File: src/rtl/frcr_compare_irq_pkg.sv
// Shared definitions for FRCR compare channels: register map, bit positions
// and the compare-channel state encoding.
package frcr_compare_irq_pkg;

    localparam logic [1:0] ADDR_CTRL    = 2'd0;
    localparam logic [1:0] ADDR_COMPARE = 2'd1;
    localparam logic [1:0] ADDR_PERIOD  = 2'd2;
    localparam logic [1:0] ADDR_STATUS  = 2'd3;

    localparam int CTRL_ENABLE_BIT    = 0;
    localparam int CTRL_PERIODIC_BIT  = 1;
    localparam int STATUS_PENDING_BIT = 0;
    localparam int STATUS_OVERRUN_BIT = 1;

    typedef enum logic [1:0] {
        STATE_IDLE       = 2'b00,
        STATE_ARMED      = 2'b01,
        STATE_PEND       = 2'b10,
        STATE_PEND_ARMED = 2'b11
    } compareState_t;

    function automatic logic isArmed(input compareState_t s);
        return (s == STATE_ARMED) || (s == STATE_PEND_ARMED);
    endfunction

    function automatic logic isPending(input compareState_t s);
        return (s == STATE_PEND) || (s == STATE_PEND_ARMED);
    endfunction

    // Arming and pending are independent flags; this folds them back into one state.
    function automatic compareState_t packState(input logic pending, input logic armed);
        compareState_t s;
        case ({pending, armed})
            2'b00:   s = STATE_IDLE;
            2'b01:   s = STATE_ARMED;
            2'b10:   s = STATE_PEND;
            default: s = STATE_PEND_ARMED;
        endcase
        return s;
    endfunction

endpackage

File: src/rtl/frcr_compare_reach.sv
// Wrap-tolerant "counter has reached compare" test: the modular difference
// counter - compare lies in the lower half of the number space.
module frcr_compare_reach #(
    parameter int P_CNT_W = 64
) (
    input  logic [P_CNT_W-1:0] counter,
    input  logic [P_CNT_W-1:0] compare,
    output logic               reached
);

    localparam logic [P_CNT_W-1:0] HALF_RANGE = {1'b1, {(P_CNT_W-1){1'b0}}};

    assign reached = (counter - compare) < HALF_RANGE;

endmodule

File: src/rtl/frcr_compare_irq.sv
// Compare/interrupt stage behind the FRCR counter: one-shot or periodic
// compare with a level interrupt held until acknowledged.
module frcr_compare_irq
    import frcr_compare_irq_pkg::*;
#(
    parameter int P_CNT_W = 64
) (
    input  logic               iCLOCK,
    input  logic               iRESET_SYNC,
    input  logic [P_CNT_W-1:0] iCOUNTER,
    input  logic               iCONF_WR_ENA,
    input  logic               iCONF_RD_ENA,
    input  logic [1:0]         iCONF_ADDR,
    input  logic [P_CNT_W-1:0] iCONF_DATA,
    output logic               oCONF_VALID,
    output logic [P_CNT_W-1:0] oCONF_DATA,
    output logic               oIRQ_VALID,
    input  logic               iIRQ_ACK
);

    compareState_t      state, stateNext;
    logic [P_CNT_W-1:0] compareReg, compareNext;
    logic [P_CNT_W-1:0] periodReg, periodNext;
    logic               periodicReg, periodicNext;
    logic               overrunReg, overrunNext;
    logic [P_CNT_W-1:0] readValue;
    logic               reached;
    logic               configWrite;
    logic               armedNext, pendingNext;

    frcr_compare_reach #(.P_CNT_W(P_CNT_W)) uReach (
        .counter (iCOUNTER),
        .compare (compareReg),
        .reached (reached)
    );

    // STATUS writes are dropped entirely, so they must not suppress a match either.
    assign configWrite = iCONF_WR_ENA && (iCONF_ADDR != ADDR_STATUS);

    always_comb begin
        readValue = '0;
        case (iCONF_ADDR)
            ADDR_CTRL: begin
                readValue[CTRL_ENABLE_BIT]   = isArmed(state);
                readValue[CTRL_PERIODIC_BIT] = periodicReg;
            end
            ADDR_COMPARE: readValue = compareReg;
            ADDR_PERIOD:  readValue = periodReg;
            default: begin
                readValue[STATUS_PENDING_BIT] = isPending(state);
                readValue[STATUS_OVERRUN_BIT] = overrunReg;
            end
        endcase
    end

    always_comb begin
        armedNext    = isArmed(state);
        pendingNext  = isPending(state);
        compareNext  = compareReg;
        periodNext   = periodReg;
        periodicNext = periodicReg;
        overrunNext  = overrunReg;

        if (iCONF_RD_ENA && (iCONF_ADDR == ADDR_STATUS)) begin
            overrunNext = 1'b0;
        end
        if (iIRQ_ACK) begin
            pendingNext = 1'b0;
        end

        if (iCONF_WR_ENA) begin
            case (iCONF_ADDR)
                ADDR_CTRL: begin
                    armedNext    = iCONF_DATA[CTRL_ENABLE_BIT];
                    periodicNext = iCONF_DATA[CTRL_PERIODIC_BIT];
                end
                ADDR_COMPARE: compareNext = iCONF_DATA;
                ADDR_PERIOD:  periodNext  = iCONF_DATA;
                default: ;
            endcase
        end

        // A configuration write in the same cycle discards the match.
        if (!configWrite && isArmed(state) && reached) begin
            if (periodicReg && (periodReg != '0)) begin
                compareNext = compareReg + periodReg;
            end else begin
                armedNext = 1'b0;
            end
            if (isPending(state) && !iIRQ_ACK) begin
                overrunNext = 1'b1;
            end
            pendingNext = 1'b1;
        end

        stateNext = packState(pendingNext, armedNext);
    end

    always_ff @(posedge iCLOCK) begin
        if (iRESET_SYNC) begin
            state       <= STATE_IDLE;
            compareReg  <= '0;
            periodReg   <= '0;
            periodicReg <= 1'b0;
            overrunReg  <= 1'b0;
            oCONF_VALID <= 1'b0;
            oCONF_DATA  <= '0;
        end else begin
            state       <= stateNext;
            compareReg  <= compareNext;
            periodReg   <= periodNext;
            periodicReg <= periodicNext;
            overrunReg  <= overrunNext;
            oCONF_VALID <= iCONF_RD_ENA;
            if (iCONF_RD_ENA) begin
                oCONF_DATA <= readValue;
            end
        end
    end

    assign oIRQ_VALID = isPending(state);

endmodule

File: config.mk
export PLATFORM = asap7
export DESIGN_NAME = frcr_compare_irq
export DESIGN_NICKNAME = d
export VERILOG_FILES = /design/src/rtl/frcr_compare_irq_pkg.sv /design/src/rtl/frcr_compare_reach.sv /design/src/rtl/frcr_compare_irq.sv
export SDC_FILE = /design/constraint.sdc
export NUM_CORES = 1
export LEC_CHECK = 0
export ABC_AREA = 1
export BUFFER_PORTS_ARGS = -buffer_cell BUFx3_ASAP7_75t_R
export CAP_MARGIN = 20
export CORE_UTILIZATION = 55
export CORNER = TC
export DETAILED_ROUTE_END_ITERATION = 6
export PLACE_DENSITY_LB_ADDON = 0.3
export SLEW_MARGIN = 20
export SYNTH_ARGS = -nofsm -noshare
export SYNTH_HDL_FRONTEND = slang
export SYNTH_SLANG_ARGS = --single-unit
File: constraint.sdc
# times in ps, capacitances in fF
create_clock -name iCLOCK -period 440 [get_ports iCLOCK]
set_input_delay 88 -clock iCLOCK [delete_from_list [all_inputs] [get_ports iCLOCK]]
set_output_delay 88 -clock iCLOCK [all_outputs]
set_load 10 [all_outputs]
=== Yosys cells after proc, flatten, opt, wreduce, memory -nomap -nowiden ===
Index checks and enable logic that the tools add are counted.

* Logic and storage cells: 50
* Register bits after elaboration: 197
* Memories kept: 0
* Input port bits: 135
* Memory bits (read-only): 0
* Bits in latches: 0
* Memory bits (writable): 0

* Eq/ne operators: 9
* Reduce and logical (&&, ||, !) cells: 15
* Mux-type cells: 16
* Bitwise operators: 0
* Magnitude comparators: 1
* Div/mod/pow operators: 0
* Add/sub/neg operators: 2
* Shift-type cells: 0
* $mul: 0

{| class="wikitable"
|+ Operator list
! cell !! number
|-
| 64-bit 2-to-1 mux || 4
|-
| 62-bit one-hot mux with 2 select lines || 1
|-
| 64-bit adder || 1
|-
| 64-bit less-than comparator, second input constant || 1
|-
| 64-bit nonzero test || 1
|-
| 64-bit subtractor || 1
|-
| 2-bit one-hot mux with 3 select lines || 2
|-
| 2-bit equality test, second input constant || 5
|-
| 1-bit 2-to-1 mux || 9
|-
| 2-bit by 1-bit equality test with 1-bit output, second input constant || 3
|-
| 1-bit logical AND || 6
|-
| 2-bit logical NOT || 2
|-
| 2-bit AND reduction || 2
|-
| 1-bit logical NOT || 2
|-
| 1-bit logical OR || 2
|-
| 2-bit != test, second input constant || 1
|}

=== Logic depth before layout (Yosys ltp) ===
Gate-level depths: netlist of run 1.

* Depth in word-level cells: 8
* Gate-level depth with buffers: 16

=== Hierarchy ===
Synthesis of run 1 repeated with hierarchy kept, for this count alone.

* Cell total of the unflattened synthesis: 2,535
* Area total of the unflattened synthesis: 280.184 um^2

{| class="wikitable"
|+ Modules (own cells, without submodules)
! module !! sequential area each (um^2) !! instances !! cells each !! area each (um^2)
|-
| frcr_compare_irq || 57.445 || 1 || 2,207 || 247.350
|-
| frcr_compare_reach || 0.000 || 1 || 328 || 32.834
|}

=== Least setup slack after synthesis of run 1 ===
No wires, ideal clock.

* Path type: register -> register
* Start: register compareReg[1]
* End: register compareReg[40]
* Stages on the path, launching flop included: 15
* Required time: 418.5 ps
* Library setup time: 21.5 ps
* Path buffers: 1
* Period minus slack after synthesis: 369.7 ps
* Setup slack: 70.3 ps
* Arrival time: 348.2 ps
* Cell sequence: DFFHQNx1 BUFx2 INVx1 FAx1 INVx1 NAND2x1 AOI21x1 AOI21x1 NOR2x1 OAI21x1 NAND2x1 XOR2x2 OAI21x1 NAND2x1 AOI21x1

* Word-level cells in the longest chain between the ends: 4
* Elaborated cells on any way between the ends: 6

{| class="wikitable"
|+ RTL lines
! item !! RTL line !! source
|-
| start, declared || frcr_compare_irq.sv:22 || <nowiki>logic [P_CNT_W-1:0] compareReg, compareNext;</nowiki>
|-
| start signal, assigned || frcr_compare_irq.sv:110 || <nowiki>compareReg <= compareNext;</nowiki>
|-
| 64-bit subtractor || frcr_compare_reach.sv:13 || <nowiki>assign reached = (counter - compare) < HALF_RANGE;</nowiki>
|-
| 64-bit less-than comparator || frcr_compare_reach.sv:13 ||
|-
| 1-bit logical AND || frcr_compare_irq.sv:84 || <nowiki>if (!configWrite && isArmed(state) && reached) begin</nowiki>
|-
| 64-bit 2-to-1 mux * || frcr_compare_irq.sv:84 ||
|}

Every way passes the cells marked *; elsewhere a longest branch is shown, timed or not.
A chain may end at the register's enable or synchronous reset.

=== Worst setup path in the final report of run 1 ===
* Start: register compareReg[28]
* End: register compareReg[39]

The elaborated chain is that of the path after synthesis.

==> flow_summary.ini, run 1 <==
[detailed_routing]
vias = 26018
routed-wl-m4_um = 910
ant_nets = 0
via_per_inst = 7.76
drt_iter0_drc = 381
drc = 0
dr.pass1.iters = 4
wl_per_cell_um = 2.48
drt_wl_total_um = 8300
dr_wl_m3_um = 4050
wl_m2_um = 3080

[clocking]
clock_latency_ps = 97
cts_htree_levels = 4
cts_made_buffers = 17
path_clk_slew_ps = 17
cts_tree = done
cts-root-buf = BUFx8
clockBufferDepth = 2
cts_hold_buf = 0
cts.sinks = 197

[setup_path]
crit_path_end_kind = flop
cpPeakStageDelay_ps = 87
critPathSlowestCell = DFFHQNx1
worstSetupPathType = flop to flop
cp_max_fo = 27
path_cells = NOR2x1 -> NOR2x1 -> INVx1 -> NOR3x1 -> NAND2x1 -> AOI21x1 -> NOR2x1 -> AOI21x1 -> OAI21x1 -> AOI21x1 -> BUFx10 -> OAI21x1 -> AOI21x1
cp_top_family = compound AO/OA/AOI/OAI gates
crit_buf_inv = 2
start_kind = flop
crit_path_frequent_cell = AOI21x1
worstPathArrival_ps = 486
critPathRequiredTime_ps = 498

[timing]
max_freq_ghz = 2.34
fin_crit_sh = 0.972
min_period_ps = 428
worstMarginPinSlew_ps = 265
maxSlewViolCount = 0
clock_skew_ps = 21.1
setup_viol = 0
tns_ps = 0
rsz0062_at_grt = no
hold_violations = 0
max_slew_margin = 0.171

[grt]
grt_pass1_wl_um = 12800
globalRouteTotalUtil = 0.138
grt_max_degree = 114
grt_pass1_vias = 24102
grt_overflow_total = 0

[die]
core-area_um2 = 608
die-area_um2 = 718
die_w_um = 26.8
start_util = 0.556
io_pins = 201
rows = 91
die-height_um = 26.8

[finish]
ff_latch_area_um2 = 57.6
antenna_cells = 0
layout-drive-gt1-share = 0.247
syn2layout_area_growth_pct = 5.19
nNetsFinal = 3295
multi_input_area_um2 = 242
fillers = 3281
finalNonFillerCells = 3352

[logic_synthesis]
syn_inst = 3111
synth.avg_cell_area_um2 = 0.109
async_flop_share = 0
seq_area_frac_synth = 0.170
synth_fp_nets = 3247
ys_ff_latch = 197
synth_ff_type = DFFHQNx1
ys_warn_count = 1
ys_types = 36
synth_area_um2 = 338

[power_and_ir_drop]
switching_share = 0.325
p_int_mw = 1.11
pwr-share-comb = 0.289
clkPwrFrac = 0.340
ir_worst_vdd_v = 0.00218
p_leak_nw = 327
netSwitchingPower_mw = 0.532
seqPwrFrac = 0.370
power_density_mw_per_mm2 = 4610

[placement]
placed_cells = 3319
io_buffers = 200
place_congestion = 0.670
dp_hpwl_um = 6820

[run_status]
status = complete, no violations

[flow_run]
cap_violations = 0

[min_path]
hold_class = input port to flop
-- power groups by stage --
stage                     clock network [mW]  logic, mW  registers [mW]
after floorplan                            0      0.427           0.588
after global placement                     0      0.465           0.621
after detailed placement                   0      0.470           0.622
after CTS                              0.560      0.472           0.607
after global routing                   0.577      0.492           0.608
final                                  0.558      0.474           0.606
-- registers in the layout, summed over array words and instances (netlist names) --
name         cells
periodicReg      1
oCONF_VALID      1
overrunReg       1
compareReg      64
oCONF_DATA      64
periodReg       64
state            2
-- synth_stat cells, types with 3 or more instances --
library cell,count,area share
NAND2x1,546,0.14
INVx1,447,0.058
AOI21x1,329,0.11
OAI21x1,300,0.10
NOR2x1,287,0.074
DFFHQNx1,197,0.17
OA21x2,144,0.043
BUFx2,141,0.030
XOR2x2,111,0.053
OA211x2,67,0.023
AO22x1,64,0.025
BUFx3,62,0.016
AND2x2,61,0.016
AO21x1,59,0.015
XNOR2x2,58,0.028
AND3x1,55,0.014
NAND3x1,34,0.016
AND4x1,22,0.0066
NAND2x2,18,0.0078
NOR3x1,18,0.0085
BUFx4f,16,0.0055
XNOR2x1,14,0.0072
AOI22x1,10,0.0043
MAJx2,7,0.0027
NOR2x2,6,0.0026
XOR2x1,6,0.0031
BUFx6f,5,0.0022
INVx2,5,0.00086
OR3x1,5,0.0013
OAI22x1,4,0.0017
OR2x2,4,0.0010
BUFx12f,3,0.0023
OA22x2,3,0.0013
-- worst paths after layout --
check,from,slack (ps),endpoint,depth (start not counted)
max,compareReg[28],12,compareReg[39],13
min,iCONF_DATA[54],23,periodReg[54],2
max reg2reg,compareReg[28],12,compareReg[39],13
min reg2reg,overrunReg,67,overrunReg,2
-- through the flow --
step / total power, mW / instance area [um^2] / setup WS [ps] / hold WS, ps / utilization
2_1_floorplan: 1.02 / 338 / 70.3 / 64.5 / -
3_3_place_gp: 1.09 / 348 / 31.2 / 66.7 / 0.573
3_5_place_dp: 1.09 / 348 / 30.8 / 66.7 / 0.573
4_1_cts: 1.64 / 355 / 20.2 / 25.7 / 0.585
5_1_grt: 1.68 / 356 / 0.115 / 18.3 / 0.585
6_report: 1.64 / 356 / 12.5 / 22.7 / 0.585
-- metal layers --
metal	vias to the layer above	GRT usage	share of wire
M7	-	0	0.00036
M6	4	0	0.00084
M3	1569	0.283	0.49
M5	10	0.0328	0.030
M1	10014	-	-
M2	14206	0.315	0.37
M4	215	0.0385	0.11
-- cell families (layout without fill, tap and decap cells) --
kind of cell | after synthesis | after routing | synth area share
xor gates and xnor gates | 189 | 189 | 0.0905
DFF | 197 | 197 | 0.170
adders and majority gates | 8 | 8 | 0.00332
and+or+nand+nor | 1056 | 1056 | 0.290
buffers and inverters | 681 | 740 | 0.116
AOI/OAI and AO/OA | 980 | 980 | 0.331
-- layout make-up --
type | count | share of cell area
Clock buffer | 26 | 0.0196
Clock inverter | 4 | 0.000984
Inverter | 452 | 0.0560
Multi-Input combinational cell | 2233 | 0.679
Sequential cell | 197 | 0.162
Tap cell | 182 | 0.0149
Timing Repair Buffer | 258 | 0.0676
-- layout by cell type (no fill, tap or decap), drive strengths merged, types with 5 or more instances in the layout --
master,instances
MAJ,7
OR3,5
NAND2,564
AND3,55
NAND3,34
BUF,284
AND2,61
AOI22,10
OAI21,300
NOR2,293
XOR2,117
AOI21,329
OA211,67
AO22,64
NOR3,18
AO21,59
DFFHQN,197
XNOR2,72
INV,456
AND4,22
OA21,144
-- what timing repair did --
action | 4_1_cts | 5_1_grt
endpoints found under the setup margin | 0 | 18
resized for setup | 0 | 9
setup buffers | 0 | 3
-- worst register-to-register path, stage by stage, from the launching register on --
cell and delay, ps:
DFFHQNx1 87, NOR2x1 33, NOR2x1 22, INVx1 14, NOR3x1 21, NAND2x1 19
AOI21x1 18, NOR2x1 22, AOI21x1 26, OAI21x1 15, AOI21x1 25, BUFx10 37
OAI21x1 46, AOI21x1 15
(Power assumes the default switching activity.)
==> inputs of run 2 (changes only) <==
Settings changed: CORE_ASPECT_RATIO from default to 1.25.
==> run 2 against run 1 <==
  * The run now ends with max-slew violations unresolved
  * Cell count increased by 2.0%
  * Combinational power increased by 3%
  * Die area about the same
  * Clock-buffer cell count decreased by 1
  * Wire length increased by 2.0%
  * Flip-flop and latch count unchanged
  * Sequential power decreased by 0.8%
  * Utilization increased by 0.72 points
  * Via count increased by 0.51%
  * Total power increased by 1.9%
  * Critical endpoint is now compareReg[31]
  * Largest cell class unchanged
  * Largest power group unchanged
  * Highest routed layer is now M6
==> flow_summary.ini, run 2 (same netlist as run 1, synthesis figures left out) <==
[timing]
max_freq_ghz = 2.31
setup_viol = 0
rsz0062_at_grt = yes
clock_skew_ps = 9.73
min_period_ps = 434
hold_violations = 0
fin_crit_sh = 0.986
worstMarginPinSlew_ps = 468
maxSlewViolCount = 67
max_slew_margin = -0.464

[power_and_ir_drop]
finalPower_mw = 1.67
power_density_mw_per_mm2 = 4620
p_leak_nw = 338
ir_worst_vdd_v = 0.00337

[finish]
multi_input_area_um2 = 242
final_cell_mix = NAND2x1, INVx1, AOI21x1
syn2layout_area_growth_pct = 6.85
layout-drive-gt1-share = 0.257
fillers = 3415
utilization = 0.593
finalNonFillerCells = 3419
ff_latch_area_um2 = 57.5
top_regs = compareReg x64, oCONF_DATA x64, periodReg x64
nNetsFinal = 3339
antenna_cells = 0
final_common_cell = NAND2x1
fin_area_um2 = 361

[detailed_routing]
drt_wl_total_um = 8460
via_per_inst = 7.65
dr.pass1.iters = 4
dr_wl_m3_um = 4330
wl_per_cell_um = 2.48
drt_iter0_drc = 362
ant_nets = 0
drc = 0
vias = 26150
routed-wl-m4_um = 829
wl_m2_um = 2920

[min_path]
hold_class = input port to flop
min_from = iCONF_DATA[48]
holdPathStages = 2

[setup_path]
worstSetupPathType = flop to flop
r2r_cells = 13
critPathRequiredTime_ps = 510
start_kind = flop
worstPathArrival_ps = 504
startpoint = compareReg[29]
crit_path_end_kind = flop
cp_max_fo = 6
timing.rr.start = compareReg[29]

[flow_run]
cap_violations = 0

[run_status]
status = complete, but fails checks
violations = max-slew violations

[die]
die-height_um = 29.7
start_util = 0.555
core-area_um2 = 610
rows = 102
io_pins = 201
die_w_um = 24.2
die-area_um2 = 719

[clocking]
clockBufferDepth = 2
clock_latency_ps = 87
cts_hold_buf = 0
cts-root-buf = BUFx8
cts_tree = done
cts_made_buffers = 17
cts_htree_levels = 4
cts.sinks = 197
path_clk_slew_ps = 19

[grt]
grt_max_degree = 114
grt_pass1_vias = 24379
globalRouteTotalUtil = 0.141
grt_overflow_total = 0
grt_pass1_wl_um = 12900

[placement]
place_congestion = 0.688
dp_hpwl_um = 7010
post_dp_cell_area_um2 = 353
io_buffers = 200
placed_cells = 3381
==> run 2: cell count changes in the layout (fill, tap and decap cells not counted) <==
cell / before / now
BUFx3: 243 / 284
INVx6: 0 / 1
NAND2x2: 18 / 20
BUFx10: 6 / 4
NAND2x1: 546 / 544
INVx4: 1 / 0
DFFHQNx2: 8 / 4
BUFx24: 3 / 5
BUFx4: 1 / 0
DFFHQNx1: 189 / 193
INVx3: 3 / 4
BUFx4f: 6 / 2
BUFx6f: 7 / 14
CKINVDCx5p33: 0 / 1
==> run 2: layout make-up <==
class | instances | share of cell area
Multi-Input combinational cell | 2233 | 0.669
Sequential cell | 197 | 0.159
Timing Repair Buffer | 302 | 0.0786
Inverter | 452 | 0.0551
Clock buffer | 25 | 0.0197
Tap cell | 204 | 0.0165
Clock inverter | 6 | 0.00218
==> run 2: path summary, 6_finish.rpt <==
| kind | to | slack [ps] |
|---|---|---|
| worst max register to register | compareReg[31] | 6 |
| worst max-delay path | compareReg[31] | 6 |
| worst min-delay path | periodReg[48] | 32 |
| worst min register to register | overrunReg | 67 |
==> run 2: critical path, cell delays in order, from the launching register on <==
cell      delay (ps)
DFFHQNx1          69
BUFx3             36
XOR2x2            40
NAND2x1           21
NOR2x1            27
AND2x2            36
INVx1             19
OAI21x1           40
INVx2             31
AND3x1            25
OAI21x1           16
OAI21x1           22
NAND2x2           17
AOI21x1           14
==> run 2: power by group <==
group	total, mW	switching (mW)	internal, mW
clock	0.580	0.231	0.349
combinational	0.487	0.274	0.212
sequential	0.601	0.0370	0.564
==> run 2: metrics by stage <==
| step | TNS, ps | hold WS, ps | setup WS [ps] |
|---|---|---|---|
| after floorplan | 0 | 64.5 | 70.3 |
| after global placement | 0 | 66.0 | 19.5 |
| after detailed placement | 0 | 68.0 | 9.32 |
| after CTS | 0 | 26.2 | 14.9 |
| after global routing | -1.01 | 26.9 | -1.01 |
| final | 0 | 31.8 | 6.22 |
==> run 2: repair_timing <==
item,4_1_cts,5_1_grt
setup buffers,0,7
gates resized for setup,0,6
setup endpoints to repair,0,44
==> run 2: metal layers <==
layer | part of all wire | track usage | vias to the layer above
M7 | 0 | 0 | -
M5 | 0.045 | 0.0473 | 4
M4 | 0.098 | 0.0353 | 228
M1 | - | - | 10102
M6 | 0.00095 | 0 | 0
M2 | 0.34 | 0.300 | 14332
M3 | 0.51 | 0.302 | 1484
